--- config.mk ---
export PLATFORM = asap7
export DESIGN_NAME = wb_stage_flat
export DESIGN_NICKNAME = d
export VERILOG_FILES = /design/src/rtl/wb_stage_if.sv /design/src/rtl/wb_stage.sv /design/src/flat_wrapper.sv
export SDC_FILE = /design/constraint.sdc
export NUM_CORES = 1
export LEC_CHECK = 0
export BUFFER_PORTS_ARGS = -buffer_cell BUFx2_ASAP7_75t_R
export CORE_AREA = 1 1 13.1 12.1
export CORNER = TC
export CTS_BUF_LIST = BUFx4_ASAP7_75t_R BUFx8_ASAP7_75t_R BUFx16f_ASAP7_75t_R
export CTS_CLUSTER_DIAMETER = 50
export DETAILED_ROUTE_END_ITERATION = 8
export DIE_AREA = 0 0 14.1 13.1
export GPL_TIMING_DRIVEN = 0
export PLACE_DENSITY_LB_ADDON = 0.08
export SYNTH_ARGS = -nofsm -noshare
export SYNTH_HDL_FRONTEND = slang
export SYNTH_SLANG_ARGS = --single-unit
--- constraint.sdc ---
# times in ps, capacitances in fF
create_clock -name clk -period 289 [get_ports clk]
set_input_delay 43.35 -clock clk [delete_from_list [all_inputs] [get_ports clk]]
set_output_delay 43.35 -clock clk [all_outputs]
set_load 10 [all_outputs]
--- src/rtl/wb_stage_if.sv ---
// Writeback stage bus: ALU and load producer handshakes plus the regfile write port.
// Latency: none (signal bundle only).
// Backpressure: alu_ready / ld_ready are driven by the stage; producers hold valid until accepted.
// Optional macro WB_FWD_EN adds the forwarding outputs fwd_valid/fwd_rd/fwd_data.
interface wb_stage_if #(
  parameter int XLEN = 32
);
  logic            alu_valid;
  logic            alu_ready;
  logic [4:0]      alu_rd;
  logic [XLEN-1:0] alu_data;

  logic            ld_valid;
  logic            ld_ready;
  logic [4:0]      ld_rd;
  logic [XLEN-1:0] ld_word;
  logic [2:0]      ld_funct3;
  logic [1:0]      ld_addr_lo;

  logic            wr_en;
  logic [4:0]      w1;
  logic [XLEN-1:0] data;
  logic            busy;
`ifdef WB_FWD_EN
  logic            fwd_valid;
  logic [4:0]      fwd_rd;
  logic [XLEN-1:0] fwd_data;
`endif

  // Producer / observer side
  modport master (
    output alu_valid, alu_rd, alu_data,
    output ld_valid, ld_rd, ld_word, ld_funct3, ld_addr_lo,
    input  alu_ready, ld_ready, wr_en, w1, data, busy
`ifdef WB_FWD_EN
    , input fwd_valid, fwd_rd, fwd_data
`endif
  );

  // Writeback stage side
  modport slave (
    input  alu_valid, alu_rd, alu_data,
    input  ld_valid, ld_rd, ld_word, ld_funct3, ld_addr_lo,
    output alu_ready, ld_ready, wr_en, w1, data, busy
`ifdef WB_FWD_EN
    , output fwd_valid, fwd_rd, fwd_data
`endif
  );
endinterface

--- src/rtl/wb_stage.sv ---
// Writeback stage: arbitrates ALU and load results onto one registered regfile write per cycle.
// Latency: a result accepted at edge N is written during cycle N+1; a skid-held ALU result waits.
// Backpressure: alu_ready=0 while the skid holds; ld_ready=0 only when the held result has starved.
// Optional macro WB_FWD_EN adds combinational forwarding copies of the write port.
module wb_stage #(
  parameter int XLEN       = 32,
  parameter int STARVE_MAX = 4
) (
  input  logic       clk,
  input  logic       rst,
  wb_stage_if.slave  wb
);

  localparam logic [3:0] STARVE_LIM = 4'(STARVE_MAX);

  typedef enum logic {
    EMPTY = 1'b0,
    HELD  = 1'b1
  } skid_state_t;

  skid_state_t     state;
  logic [3:0]      starve_cnt;
  logic [4:0]      skid_rd;
  logic [XLEN-1:0] skid_data;

  logic            wr_en_q;
  logic [4:0]      w1_q;
  logic [XLEN-1:0] data_q;

  logic            ld_ready_c;
  logic            ld_win;
  logic            alu_fire;
  logic [7:0]      ld_byte;
  logic [15:0]     ld_half;
  logic [XLEN-1:0] ld_ext;

  // A held result that has lost STARVE_MAX times in a row blocks the load port for one cycle.
  assign ld_ready_c = !((state == HELD) && (starve_cnt == STARVE_LIM));
  assign ld_win     = wb.ld_valid && ld_ready_c;
  assign alu_fire   = wb.alu_valid && (state == EMPTY);

  // Select the addressed byte/halfword and extend it according to the load type.
  always_comb begin
    ld_byte = wb.ld_word[7:0];
    ld_half = wb.ld_word[15:0];
    ld_ext  = wb.ld_word;
    case (wb.ld_addr_lo)
      2'd0:    ld_byte = wb.ld_word[7:0];
      2'd1:    ld_byte = wb.ld_word[15:8];
      2'd2:    ld_byte = wb.ld_word[23:16];
      default: ld_byte = wb.ld_word[31:24];
    endcase
    ld_half = wb.ld_addr_lo[1] ? wb.ld_word[31:16] : wb.ld_word[15:0];
    case (wb.ld_funct3)
      3'b000:  ld_ext = {{(XLEN-8){ld_byte[7]}}, ld_byte};
      3'b001:  ld_ext = {{(XLEN-16){ld_half[15]}}, ld_half};
      3'b100:  ld_ext = {{(XLEN-8){1'b0}}, ld_byte};
      3'b101:  ld_ext = {{(XLEN-16){1'b0}}, ld_half};
      default: ld_ext = wb.ld_word;
    endcase
  end

  // Skid FSM, starve counter and registered write port; load > skid > direct ALU.
  always_ff @(posedge clk or negedge rst) begin
    if (!rst) begin
      state      <= EMPTY;
      starve_cnt <= 4'd0;
      skid_rd    <= 5'd0;
      skid_data  <= '0;
      wr_en_q    <= 1'b0;
      w1_q       <= 5'd0;
      data_q     <= '0;
    end else begin
      if (ld_win) begin
        wr_en_q <= (wb.ld_rd != 5'd0);
        w1_q    <= wb.ld_rd;
        data_q  <= ld_ext;
        if (alu_fire) begin
          state     <= HELD;
          skid_rd   <= wb.alu_rd;
          skid_data <= wb.alu_data;
        end
      end else if (state == HELD) begin
        wr_en_q <= (skid_rd != 5'd0);
        w1_q    <= skid_rd;
        data_q  <= skid_data;
        state   <= EMPTY;
      end else if (alu_fire) begin
        wr_en_q <= (wb.alu_rd != 5'd0);
        w1_q    <= wb.alu_rd;
        data_q  <= wb.alu_data;
      end else begin
        wr_en_q <= 1'b0;
      end

      // Count only losses suffered while holding; any drain or empty cycle resets the count.
      if ((state == HELD) && ld_win) begin
        if (starve_cnt != STARVE_LIM) begin
          starve_cnt <= starve_cnt + 4'd1;
        end
      end else begin
        starve_cnt <= 4'd0;
      end
    end
  end

  assign wb.alu_ready = (state == EMPTY);
  assign wb.ld_ready  = ld_ready_c;
  assign wb.busy      = (state == HELD);
  assign wb.wr_en     = wr_en_q;
  assign wb.w1        = w1_q;
  assign wb.data      = data_q;

`ifdef WB_FWD_EN
  // Bypass copy of the write in flight; reset clears wr_en_q, which also clears fwd_valid.
  assign wb.fwd_valid = wr_en_q && (w1_q != 5'd0);
  assign wb.fwd_rd    = w1_q;
  assign wb.fwd_data  = data_q;
`endif

endmodule

--- src/flat_wrapper.sv ---
// flat-port wrapper written by rule: the top's interface ports become plain ports
module wb_stage_flat 
#(
  parameter int XLEN       = 32,
  parameter int STARVE_MAX = 4
)
  (clk, rst, wb_alu_valid, wb_alu_rd, wb_alu_data, wb_ld_valid, wb_ld_rd, wb_ld_word, wb_ld_funct3, wb_ld_addr_lo, wb_alu_ready, wb_ld_ready, wb_wr_en, wb_w1, wb_data, wb_busy);
  wb_stage_if #(.XLEN(XLEN)) wb_i ();
  input  logic clk;
  input  logic rst;
  input wire logic [$bits(wb_i.alu_valid)-1:0] wb_alu_valid;
  input wire logic [$bits(wb_i.alu_rd)-1:0] wb_alu_rd;
  input wire logic [$bits(wb_i.alu_data)-1:0] wb_alu_data;
  input wire logic [$bits(wb_i.ld_valid)-1:0] wb_ld_valid;
  input wire logic [$bits(wb_i.ld_rd)-1:0] wb_ld_rd;
  input wire logic [$bits(wb_i.ld_word)-1:0] wb_ld_word;
  input wire logic [$bits(wb_i.ld_funct3)-1:0] wb_ld_funct3;
  input wire logic [$bits(wb_i.ld_addr_lo)-1:0] wb_ld_addr_lo;
  output wire logic [$bits(wb_i.alu_ready)-1:0] wb_alu_ready;
  output wire logic [$bits(wb_i.ld_ready)-1:0] wb_ld_ready;
  output wire logic [$bits(wb_i.wr_en)-1:0] wb_wr_en;
  output wire logic [$bits(wb_i.w1)-1:0] wb_w1;
  output wire logic [$bits(wb_i.data)-1:0] wb_data;
  output wire logic [$bits(wb_i.busy)-1:0] wb_busy;
  assign wb_i.alu_valid = wb_alu_valid;
  assign wb_i.alu_rd = wb_alu_rd;
  assign wb_i.alu_data = wb_alu_data;
  assign wb_i.ld_valid = wb_ld_valid;
  assign wb_i.ld_rd = wb_ld_rd;
  assign wb_i.ld_word = wb_ld_word;
  assign wb_i.ld_funct3 = wb_ld_funct3;
  assign wb_i.ld_addr_lo = wb_ld_addr_lo;
  assign wb_alu_ready = wb_i.alu_ready;
  assign wb_ld_ready = wb_i.ld_ready;
  assign wb_wr_en = wb_i.wr_en;
  assign wb_w1 = wb_i.w1;
  assign wb_data = wb_i.data;
  assign wb_busy = wb_i.busy;
  wb_stage #(.XLEN(XLEN), .STARVE_MAX(STARVE_MAX)) u_core (.clk(clk), .rst(rst), .wb(wb_i));
endmodule
=== After elaboration in Yosys (flattened, before gate mapping) ===
Index checks and enable logic that the tools add are counted.

* Bits of input ports: 83
* Register bits: 80
* Output and inout port bits: 41
* Logic and storage cells: 46

* Multiplexer cells: 16
* $add $sub $neg: 1
* Equal/unequal tests: 9
* Bitwise gates (word level): 1
* Reductions and logical operators: 12

{| class="wikitable"
|+ Operator list
! cell !! count
|-
| 32-bit case mux with 4 select lines || 1
|-
| 32-bit two-way mux || 3
|-
| 8-bit case mux with 3 select lines || 1
|-
| 16-bit two-way mux || 1
|-
| 5-bit two-way mux || 3
|-
| 5-bit nonzero test || 3
|-
| 4-bit two-way mux || 2
|-
| 3-bit equality test, second input constant || 2
|-
| 1-bit two-way mux || 5
|-
| 4-bit by 1-bit adder with 4-bit output, second input constant || 1
|-
| 4-bit by 3-bit equality test with 1-bit output, second input constant || 1
|-
| 1-bit logical AND || 4
|-
| 2-bit inequality test, second input constant || 2
|-
| 4-bit by 3-bit inequality test with 1-bit output, second input constant || 1
|-
| 3-bit by 1-bit equality test with 1-bit output, second input constant || 1
|-
| 3-bit logical NOT || 1
|-
| 3-bit nonzero test || 1
|-
| 2-bit by 1-bit equality test with 1-bit output, second input constant || 1
|-
| 2-bit equality test, second input constant || 1
|-
| 2-bit logical NOT || 1
|-
| 2-bit AND reduction || 1
|-
| 1-bit logical NOT || 1
|-
| 1-bit NOT || 1
|}

=== Logic depth before layout (Yosys ltp) ===
Gate-level depths: netlist of run 1.

* Depth after elaboration: 6
* Mapped depth: 8
* Mapped depth without buffers: 5

=== Worst setup path after synthesis of run 1 ===
No wires, ideal clock.

* Path kind: register to register
* Start: reg u_core.state, in the netlist u_core.wb.busy
* End: reg u_core.data_q[29], in the netlist u_core.wb.data[29]
* Data required time: 266.2 ps
* Library setup time: 22.8 ps
* Slack: -45.3 ps
* Stages on the path, launching flop included: 9
* Clock period less this slack: 334.3 ps
* Arrival time: 311.5 ps
* Buffers on the path: 4
* Cells stage by stage: DFFASRHQNx1 BUFx3 OR4x1 BUFx6f AND2x4 OA21x2 BUFx6f BUFx12f AOI21x1

* Longest elaborated chain between the ends: 4
* Elaborated cells between the ends (all ways): 8
* Classes of those cells: mux (2); bitwise (1); reduce/logical (5)

{| class="wikitable"
|+ Ends and longest elaborated chain
! item !! line !! source
|-
| start: declaration || wb_stage.sv:21 || <nowiki>skid_state_t state;</nowiki>
|-
| start signal: assignment || wb_stage.sv:66 || <nowiki>state <= EMPTY;</nowiki>
|-
| start signal: assignment || wb_stage.sv:79 || <nowiki>state <= HELD;</nowiki>
|-
| start signal: assignment || wb_stage.sv:87 || <nowiki>state <= EMPTY;</nowiki>
|-
| 1-bit logical AND (*) || wb_stage.sv:38 || <nowiki>assign ld_ready_c = !((state == HELD) && (starve_cnt == STARVE_LIM));</nowiki>
|-
| 1-bit logical NOT (*) || wb_stage.sv:38 ||
|-
| via wb_ld_ready || flat_wrapper.sv:20 || <nowiki>output wire logic [$bits(wb_i.ld_ready)-1:0] wb_ld_ready;</nowiki>
|-
| 1-bit logical AND (*) || wb_stage.sv:39 || <nowiki>assign ld_win = wb.ld_valid && ld_ready_c;</nowiki>
|-
| 3-bit nonzero test (no line) or 32-bit two-way mux (tied branches) || n/a ||
|-
| end signal: assignment || wb_stage.sv:77 || <nowiki>data_q <= ld_ext;</nowiki>
|-
| end signal: assignment || wb_stage.sv:86 || <nowiki>data_q <= skid_data;</nowiki>
|-
| end signal: assignment || wb_stage.sv:91 || <nowiki>data_q <= wb.alu_data;</nowiki>
|-
| end: declaration || wb_stage.sv:28 || <nowiki>logic [XLEN-1:0] data_q;</nowiki>
|}

Mark *: on every way through the listed nets, which the timed path passes. The rest lies on a longest branch.
A chain may end at the register's enable or synchronous reset.

=== Worst setup path in the final report of run 1 ===
* Start: reg u_core.state, in the netlist u_core.wb.busy
* End: out wb_ld_ready

* Longest elaborated chain between the ends: 2

{| class="wikitable"
|+ Ends and longest elaborated chain
! item !! line
|-
| 1-bit logical AND || wb_stage.sv:38
|-
| 1-bit logical NOT || wb_stage.sv:38
|-
| end: declaration || flat_wrapper.sv:20
|}

No other way between the ends.

==> results of run 1 <==
[cells by family (layout without fill, tap and decap cells)]
group                     Yosys count  after routing  synth area share [%]
xor gates and xnor gates            2              2                 0.448
DFF                                80             80                  42.3
buffers and inverters             100            289                  8.43
and+or+nand+nor                   150            150                  18.8
other                               1             80                0.0611
AOI/OAI and AO/OA                 199            199                  30.0
[synth_stat cells]
cell | instances | share of area, %
OR2x2 | 7 | 0.86
AOI22x1 | 2 | 0.41
OA222x2 | 1 | 0.24
INVx1 | 59 | 3.6
NAND2x2 | 1 | 0.20
OAI21x1 | 9 | 1.5
OA221x2 | 1 | 0.33
OR5x1 | 2 | 0.33
AO21x1 | 81 | 9.9
XOR2x2 | 2 | 0.45
BUFx12f | 1 | 0.37
OR4x1 | 5 | 0.71
AO222x2 | 5 | 1.2
AO32x1 | 7 | 1.1
AND5x1 | 1 | 0.16
AO221x1 | 11 | 2.2
AND2x4 | 1 | 0.20
AND2x2 | 17 | 2.1
BUFx3 | 4 | 0.49
NAND2x1 | 39 | 4.8
DFFASRHQNx1 | 80 | 42
BUFx2 | 33 | 3.4
BUFx6f | 3 | 0.61
AND4x1 | 2 | 0.29
OR3x1 | 15 | 1.8
OAI22x1 | 1 | 0.20
NOR2x1 | 42 | 5.1
TIEHIx1 | 1 | 0.061
OA211x2 | 29 | 4.7
OA21x2 | 18 | 2.6
AOI21x1 | 34 | 5.5
AND3x1 | 18 | 2.2
[cell usage in the layout (no fill, tap or decap), drive strengths merged, types with 9 or more instances in the layout]
cell,n
NOR2,42
OAI21,9
OA211,29
NAND2,40
DFFASRHQN,80
AND3,18
AO21,81
BUF,228
TIEHI,80
AOI21,34
AO221,11
INV,61
OR3,15
OA21,18
AND2,18
[power breakdown]
group | leakage [nW] | total, W | switching, W | internal (W)
Sequential | 14.0 | 0.000373 | 0.0000363 | 0.000336
Combinational | 47.2 | 0.000403 | 0.000237 | 0.000165
Clock | 2.18 | 0.000216 | 0.000110 | 0.000105
[area by class of cell]
class                      instances  area share, %
inverter                          59           2.80
clock inverter                     2          0.156
timing repair buffer             174           14.5
clock buffer                      14           1.77
buffer                            40           4.27
multi-input combinational        351           37.8
tap                               80           2.50
tie                               80           3.75
sequential                        80           32.5
[final timing paths]
path	start	to	slack, ps	depth (start not counted)
min in group asynchronous	rst	u_core.skid_data[12]	5	2
max	u_core.wb.busy	wb_ld_ready	-0.8	4
max reg2reg	u_core.wb.busy	u_core.wb.data[25]	4	8
min reg2reg	u_core.skid_data[22]	u_core.skid_data[22]	70	2
max in group asynchronous	rst	u_core.skid_data[29]	179	3
min	wb_ld_word[30]	u_core.wb.data[30]	3	3
[metal layers]
metal | part of all wire, % | routed length, um | global-route usage (%)
M3 | 50 | 967 | 26.5
M5 | 3.6 | 71 | 3.84
M7 | 0 | 0 | 0
M2 | 32 | 624 | 28.6
M6 | 0 | 0 | 0
M4 | 15 | 286 | 5.02
[flip-flops by register name, summed over array words and instances, names as in the netlist]
signal             count
u_core.wb.data        32
u_core.starve_cnt      4
u_core.skid_data      32
u_core.skid_rd         5
u_core.wb.busy         1
u_core.wb.w1           5
u_core.wb.wr_en        1
[worst register-to-register path: stages, from the launching register on]
cell         delay (ps)
DFFASRHQNx1          68
BUFx6f               27
OR4x1                40
BUFx6f               24
AND2x4               25
OA21x2               21
BUFx6f               23
BUFx12f              24
AOI21x1              15
[stage by stage]
step	hold slack, ps	util [%]
finish	2.79	71.7
global route	0.296	71.7
CTS	0.165	70.8
detailed placement	63.1	67.0
global placement	69.5	66.7
floorplan	22.2	-
[timing repair]
| item | CTS | global route |
|---|---|---|
| resized for setup | 11 | 3 |
| hold buffers | 36 | 12 |
| hold endpoints to repair | 70 | 12 |
| setup buffers | 3 | 0 |
| endpoints found under the setup margin | 14 | 9 |
==> results.sh, run 1 <==
export IMPL_max_stage_delay_ps=68
export IMPL_placed_area_sq_um=87.2
export IMPL_core_area_sq_um=130
export IMPL_syn_to_final_growth_pct=30.2
export IMPL_synth_cell_type_count=32
export IMPL_critPathMostFrequentCell="BUFx6f"
export IMPL_cts_buffer_depth=2
export IMPL_critical_path_class="reg2out"
export IMPL_path_cells="BUFx6f > OR4x1 > BUFx6f > BUFx12f"
export IMPL_crit_buf_inv=3
export IMPL_status="finished with violations"
export IMPL_cts_sinks=80
export IMPL_start_util_pct=55.1
export IMPL_cp_data_required_time_ps=246
export IMPL_fin_tns_setup_ps=-0.835
export IMPL_power_density_mw_per_mm2=10600
export IMPL_ios=124
export IMPL_cts_made_buffers=9
export IMPL_wirelength_um=1950
export IMPL_multi_input_area_sq_um=35.2
export IMPL_clk_pin_slew_ps=25
export IMPL_synth_seq_cells=80
export IMPL_design_area_sq_um=93.2
export IMPL_finClkSkew_ps=3.85
export IMPL_gp_congestion=0.606
export IMPL_nets=878
export IMPL_drc_errors=0
export IMPL_hold_class="in2reg"
export IMPL_violations="setup timing"
export IMPL_drt_iter0_drc=162
export IMPL_nFillCells=689
export IMPL_overflow=0
export IMPL_worst_path_max_fanout=5
export IMPL_end_kind="primary output"
export IMPL_grt_pass1_vias=5850
export IMPL_htree_levels=3
export IMPL_maxClockFrequency_mhz=3450
export IMPL_maxCapViolCount=0
export IMPL_antenna_cells=0
export IMPL_die_area_sq_um=185
export IMPL_synth_area_sq_um=71.6
export IMPL_ant_nets=0
export IMPL_avgSynthCellArea_sq_um=0.135
export IMPL_ir_worst_vdd_mv=3.90
export IMPL_synth_seq_area_share_pct=42.3
export IMPL_start_kind="register"
export IMPL_dr_pass1_iters=4
export IMPL_vias_per_cell=7.08
export IMPL_setup_viol=1
export IMPL_root_buffer="BUFx4"
export IMPL_portBuffers=122
export IMPL_rows=40
export IMPL_dp_slack_ps=-3.70
export IMPL_tightest_slew_ps=127
export IMPL_drive_gt1_share_pct=39.1
export IMPL_vias=6233
export IMPL_period_needed_ps=290
export IMPL_die_h_um=13.1
export IMPL_wl_per_cell_um=2.22
export IMPL_critical_path_slowest_cell="DFFASRHQNx1"
export IMPL_grt_pass1_wl_um=2980
export IMPL_dp_cells=814
export IMPL_hold_viol=0
export IMPL_dp_hpwl_um=1470
export IMPL_rsz0062_at_grt="true"
export IMPL_clk_latency_ps=64
export IMPL_grt_usage_pct=13.0
export IMPL_p_leak_nw=63.3
export IMPL_finalMaxSlewViolations=0
export IMPL_finalNonFillerCells=880
export IMPL_power_total_w=0.000991
export IMPL_yosys_warnings=1
export IMPL_postSynthCellCount=532
export IMPL_die_w_um=14.1
export IMPL_fin_crit_sh_pct=100
export IMPL_fin_ws_ps=-0.835
export IMPL_grt_max_degree=46
export IMPL_regArea_sq_um=30.3
export IMPL_cts_tree="done"
export IMPL_critPathArrivalTime_ps=246
export IMPL_cp_top_family="buffers and inverters"
export IMPL_slew_headroom_pct=60.3
No activity file was read; power rests on OpenSTA's default activity.
==> run 2: changes to the inputs <==
- SKIP_CTS_REPAIR_TIMING: unset -> 1
==> run 2 against run 1 <==
Effect of this change: the run still ends with setup timing unresolved; critical path depth unchanged; fmax is 2.2% lower; clock power about the same; global-route usage decreased by 0.18 points; via count grew 1.7%.
==> results.sh, run 2 (synthesized netlist as in run 1, its figures left out) <==
export IMPL_slew_headroom_pct=60.0
export IMPL_hold_viol=0
export IMPL_status="finished with violations"
export IMPL_max_stage_delay_ps=69
export IMPL_portBuffers=122
export IMPL_drt_iter0_drc=144
export IMPL_overflow=0
export IMPL_maxClockFrequency_mhz=3370
export IMPL_cts_buffer_depth=2
export IMPL_period_needed_ps=297
export IMPL_p_leak_nw=63.6
export IMPL_placed_area_sq_um=87.2
export IMPL_grt_pass1_vias=5690
export IMPL_end_kind="primary output"
export IMPL_fin_hold_ws_ps=2.86
export IMPL_start_kind="register"
export IMPL_fin_ws_ps=-7.50
export IMPL_rows=40
export IMPL_power_density_mw_per_mm2=10600
export IMPL_nFillCells=686
export IMPL_dp_hpwl_um=1470
export IMPL_finClkSkew_ps=3.76
export IMPL_vias=6340
export IMPL_htree_levels=3
export IMPL_drive_gt1_share_pct=39.5
export IMPL_seqPwrFrac_pct=37.6
export IMPL_clockPowerShare_pct=21.8
export IMPL_violations="setup timing"
export IMPL_worst_path_max_fanout=9
export IMPL_sw_frac_of_total_pct=38.8
export IMPL_cts_tree="done"
export IMPL_critPathMostFrequentCell="BUFx6f"
export IMPL_die_w_um=14.1
export IMPL_nets=883
export IMPL_die_area_sq_um=185
export IMPL_ant_nets=0
export IMPL_critical_path_class="reg2out"
export IMPL_maxCapViolCount=0
export IMPL_dr_pass1_iters=4
export IMPL_holdPathStages=3
export IMPL_tightest_slew_ps=128
export IMPL_reg2regPathDepth=8
export IMPL_antenna_cells=0
export IMPL_design_area_sq_um=93.4
export IMPL_cp_top_family="buffers and inverters"
export IMPL_dp_slack_ps=-3.70
export IMPL_crit_buf_inv=3
export IMPL_root_buffer="BUFx4"
export IMPL_crit_cells=4
export IMPL_rsz0062_at_grt="true"
export IMPL_layout_common_cells="197 x BUFx2, 81 x AO21x1, 80 x DFFASRHQNx1, 80 x TIEHIx1, 58 x INVx1"
export IMPL_cts_sinks=80
export IMPL_p_comb_share_pct=40.6
export IMPL_ir_worst_vdd_mv=3.89
export IMPL_finalMaxSlewViolations=0
export IMPL_drc_errors=0
export IMPL_wl_per_cell_um=2.21
export IMPL_gp_congestion=0.606
export IMPL_hold_class="in2reg"
export IMPL_critPathArrivalTime_ps=253
export IMPL_ios=124
export IMPL_wirelength_um=1950
export IMPL_critical_path_slowest_cell="DFFASRHQNx1"
export IMPL_grt_pass1_wl_um=2920
export IMPL_die_h_um=13.1
export IMPL_core_area_sq_um=130
export IMPL_grt_max_degree=46
export IMPL_clk_latency_ps=65
export IMPL_syn_to_final_growth_pct=30.5
export IMPL_power_total_w=0.000991
export IMPL_fin_crit_sh_pct=103
export IMPL_clk_pin_slew_ps=24
export IMPL_final_common_cell="BUFx2"
export IMPL_cp_data_required_time_ps=246
export IMPL_cts_made_buffers=9
export IMPL_grt_usage_pct=12.8
export IMPL_p_int_w=0.000607
export IMPL_setup_viol=5
export IMPL_path_cells="BUFx6f > OR4x1 > BUFx6f > BUFx6f"
export IMPL_power_switching_w=0.000385
export IMPL_vias_per_cell=7.16
export IMPL_start_util_pct=55.1
[run 2: cell count changes in the layout (fill, tap and decap cells not counted)]
cell     delta
BUFx3       +4
BUFx6f      +2
INVx4       +1
BUFx2       +1
BUFx12f     -2
INVx3       -1
[run 2: final timing paths]
path                            slack (ps)                  from                   end
min in group asynchronous                6                   rst  u_core.skid_data[12]
worst max-delay path                    -8        u_core.wb.busy           wb_ld_ready
worst min-delay path                     3        wb_ld_word[30]    u_core.wb.data[30]
worst max register to register          -3        u_core.wb.busy    u_core.wb.data[25]
worst min register to register          70  u_core.skid_data[22]  u_core.skid_data[22]
max in group asynchronous              182                   rst  u_core.skid_data[29]
[run 2: layout make-up]
cell class	count	area, sq um	share of cell area (%)
inverters	59	2.62	2.81
multi-input cells	351	35.2	37.7
tie cells	80	3.50	3.74
well taps	80	2.33	2.50
repair buffers	179	13.7	14.7
clock buffers	14	1.65	1.76
plain buffers	40	3.97	4.24
flip-flops and latches	80	30.3	32.5
clock inverters	2	0.146	0.156
[run 2: routing by layer]
layer,GRT usage (%),routed length [um],part of all wire (%)
M5,3.98,74,3.8
M4,5.12,286,15
M3,25.9,956,49
M7,0,0,0
M6,0,0,0
M2,28.1,635,33
[run 2: through the flow]
stage / instances / util (%) / TNS (ps)
6_report: 885 / 71.8 / -13.6
5_1_grt: 885 / 71.8 / -42.3
3_5_place_dp: 814 / 67.0 / -11.2
4_1_cts: 830 / 68.4 / -125
2_1_floorplan: 611 / - / -1228
3_3_place_gp: 813 / 66.7 / 0
[run 2: tightest hold or removal path, cell delays in order]
cell and delay, ps:
BUFx2 17, NAND2x1 13, AOI21x1 11
[run 2: power groups by stage]
stage	Clock (W)	Combinational, W	Sequential (W)
final	0.000216	0.000403	0.000373
after global routing	0.000227	0.000418	0.000375
after CTS	0.000217	0.000387	0.000372
after detailed placement	0	0.000385	0.000380
after global placement	0	0.000379	0.000379
after floorplan	0	0.000296	0.000376
==> run 3: changes to the inputs <==
- RECOVER_POWER: unset -> 100
==> run 3 against run 2 <==
Effect of this change: the run still ends with setup timing unresolved; sequential share of layout area rose by 0.13 points; setup slack gained 0.65 ps; wire length shrank 0.26%; critical path depth is the same; total power shrank 0.15%; clock-buffer cell count unchanged; core utilization is 0.29 points lower; critical path type unchanged.
==> results.sh, run 3 (synthesized netlist as in run 1, its figures left out) <==
export IMPL_critical_path_slowest_cell="DFFASRHQNx1"
export IMPL_p_leak_nw=62.9
export IMPL_dp_hpwl_um=1470
export IMPL_nFillCells=690
export IMPL_fin_crit_sh_pct=102
export IMPL_nets=883
export IMPL_start_kind="register"
export IMPL_wl_per_cell_um=2.20
export IMPL_root_buffer="BUFx4"
export IMPL_hold_class="in2reg"
export IMPL_cts_buffer_depth=2
export IMPL_clk_pin_slew_ps=25
export IMPL_grt_max_degree=46
export IMPL_finalMaxSlewViolations=0
export IMPL_grt_usage_pct=12.8
export IMPL_period_needed_ps=296
export IMPL_ant_nets=0
export IMPL_hold_viol=0
export IMPL_path_cells="BUFx6f > OR4x1 > BUFx6f > BUFx6f"
export IMPL_cp_top_family="buffers and inverters"
export IMPL_ir_worst_vdd_mv=3.91
export IMPL_crit_buf_inv=3
export IMPL_overflow=0
export IMPL_power_density_mw_per_mm2=10600
export IMPL_layout_common_cells="199 x BUFx2, 81 x AO21x1, 80 x DFFASRHQNx1, 80 x TIEHIx1, 58 x INVx1"
export IMPL_end_kind="primary output"
export IMPL_tightest_slew_ps=224
export IMPL_critPathArrivalTime_ps=253
export IMPL_finalNonFillerCells=885
export IMPL_grt_pass1_vias=5690
export IMPL_rows=40
export IMPL_die_h_um=13.1
export IMPL_finClkSkew_ps=3.91
export IMPL_cp_data_required_time_ps=246
export IMPL_maxClockFrequency_mhz=3380
export IMPL_drive_gt1_share_pct=39.5
export IMPL_routed_wl_m4_um=285
export IMPL_cts_tree="done"
export IMPL_setup_viol=3
export IMPL_cts_sinks=80
export IMPL_status="finished with violations"
export IMPL_portBuffers=122
export IMPL_dp_slack_ps=-3.70
export IMPL_maxCapViolCount=0
export IMPL_gp_congestion=0.606
export IMPL_vias=6359
export IMPL_cts_made_buffers=9
export IMPL_drt_iter0_drc=137
export IMPL_clk_latency_ps=64
export IMPL_antenna_cells=0
export IMPL_violations="setup timing"
export IMPL_dr_pass1_iters=4
export IMPL_dr_wl_m3_um=961
export IMPL_die_area_sq_um=185
export IMPL_critical_path_class="reg2out"
export IMPL_dp_cells=814
export IMPL_drc_errors=0
export IMPL_wirelength_um=1950
export IMPL_start_util_pct=55.1
export IMPL_fin_ws_ps=-6.85
export IMPL_slew_headroom_pct=29.9
export IMPL_worst_path_max_fanout=9
export IMPL_htree_levels=3
export IMPL_wl_m2_um=628
export IMPL_vias_per_cell=7.19
export IMPL_max_stage_delay_ps=69
export IMPL_syn_to_final_growth_pct=29.9
export IMPL_core_area_sq_um=130
export IMPL_ios=124
export IMPL_final_common_cell="BUFx2"
export IMPL_rsz0062_at_grt="true"
export IMPL_die_w_um=14.1
export IMPL_critPathMostFrequentCell="BUFx6f"
export IMPL_grt_pass1_wl_um=2920
## run 3: worst paths after layout
kind                                        endpoint                  from  cells after the start  slack [ps]
worst max-delay path                     wb_ld_ready        u_core.wb.busy                      4          -7
worst min-delay path              u_core.wb.data[30]        wb_ld_word[30]                      3           3
worst max register to register    u_core.wb.data[25]        u_core.wb.busy                      8          -1
worst min register to register  u_core.skid_data[22]  u_core.skid_data[22]                      2          70
max in group asynchronous         u_core.wb.data[21]                   rst                      3         104
min in group asynchronous       u_core.skid_data[10]                   rst                      2          18
## run 3: report_power, final
group,total (W),switching [W],internal (W)
Combinational,0.000401,0.000237,0.000163
Clock,0.000216,0.000111,0.000105
Sequential,0.000373,0.0000363,0.000337
## run 3: per-layer routing
metal	GRT usage, %	up-vias	share of wire (%)
M1	-	2297	-
M2	28.1	3415	32
M3	25.9	564	49
M4	5.12	83	15
M5	3.98	0	3.7
M6	0	0	0
M7	0	-	0
## run 3: layout make-up
cell class / count / area [sq um] / share of cell area [%]
Buffer: 40 / 3.97 / 4.26
Sequential cell: 80 / 30.3 / 32.6
Tap cell: 80 / 2.33 / 2.51
Timing Repair Buffer: 179 / 13.3 / 14.3
Clock inverter: 2 / 0.146 / 0.157
Clock buffer: 14 / 1.65 / 1.77
Inverter: 59 / 2.62 / 2.82
Multi-Input combinational cell: 351 / 35.2 / 37.8
Tie cell: 80 / 3.50 / 3.76
## run 3: worst min-delay path, delay by kind of cell
family,cells,cell delay (ps)
buffers and inverters,1,17
and+or+nand+nor,1,14
AOI/OAI and AO/OA,1,11
## run 3: metrics by stage
stage                     total power, W  utilization [%]  TNS (ps)  hold WS (ps)  cell area [sq um]
after floorplan                 0.000672                -     -1228          22.2               75.5
after global placement          0.000758             66.7         0          69.5               86.7
after detailed placement        0.000765             67.0     -11.2          63.1               87.2
after CTS                       0.000975             68.4      -125         -9.45               89.0
after global routing             0.00102             71.6     -42.3         0.371               93.1
final                           0.000990             71.6     -7.90          2.74               93.1
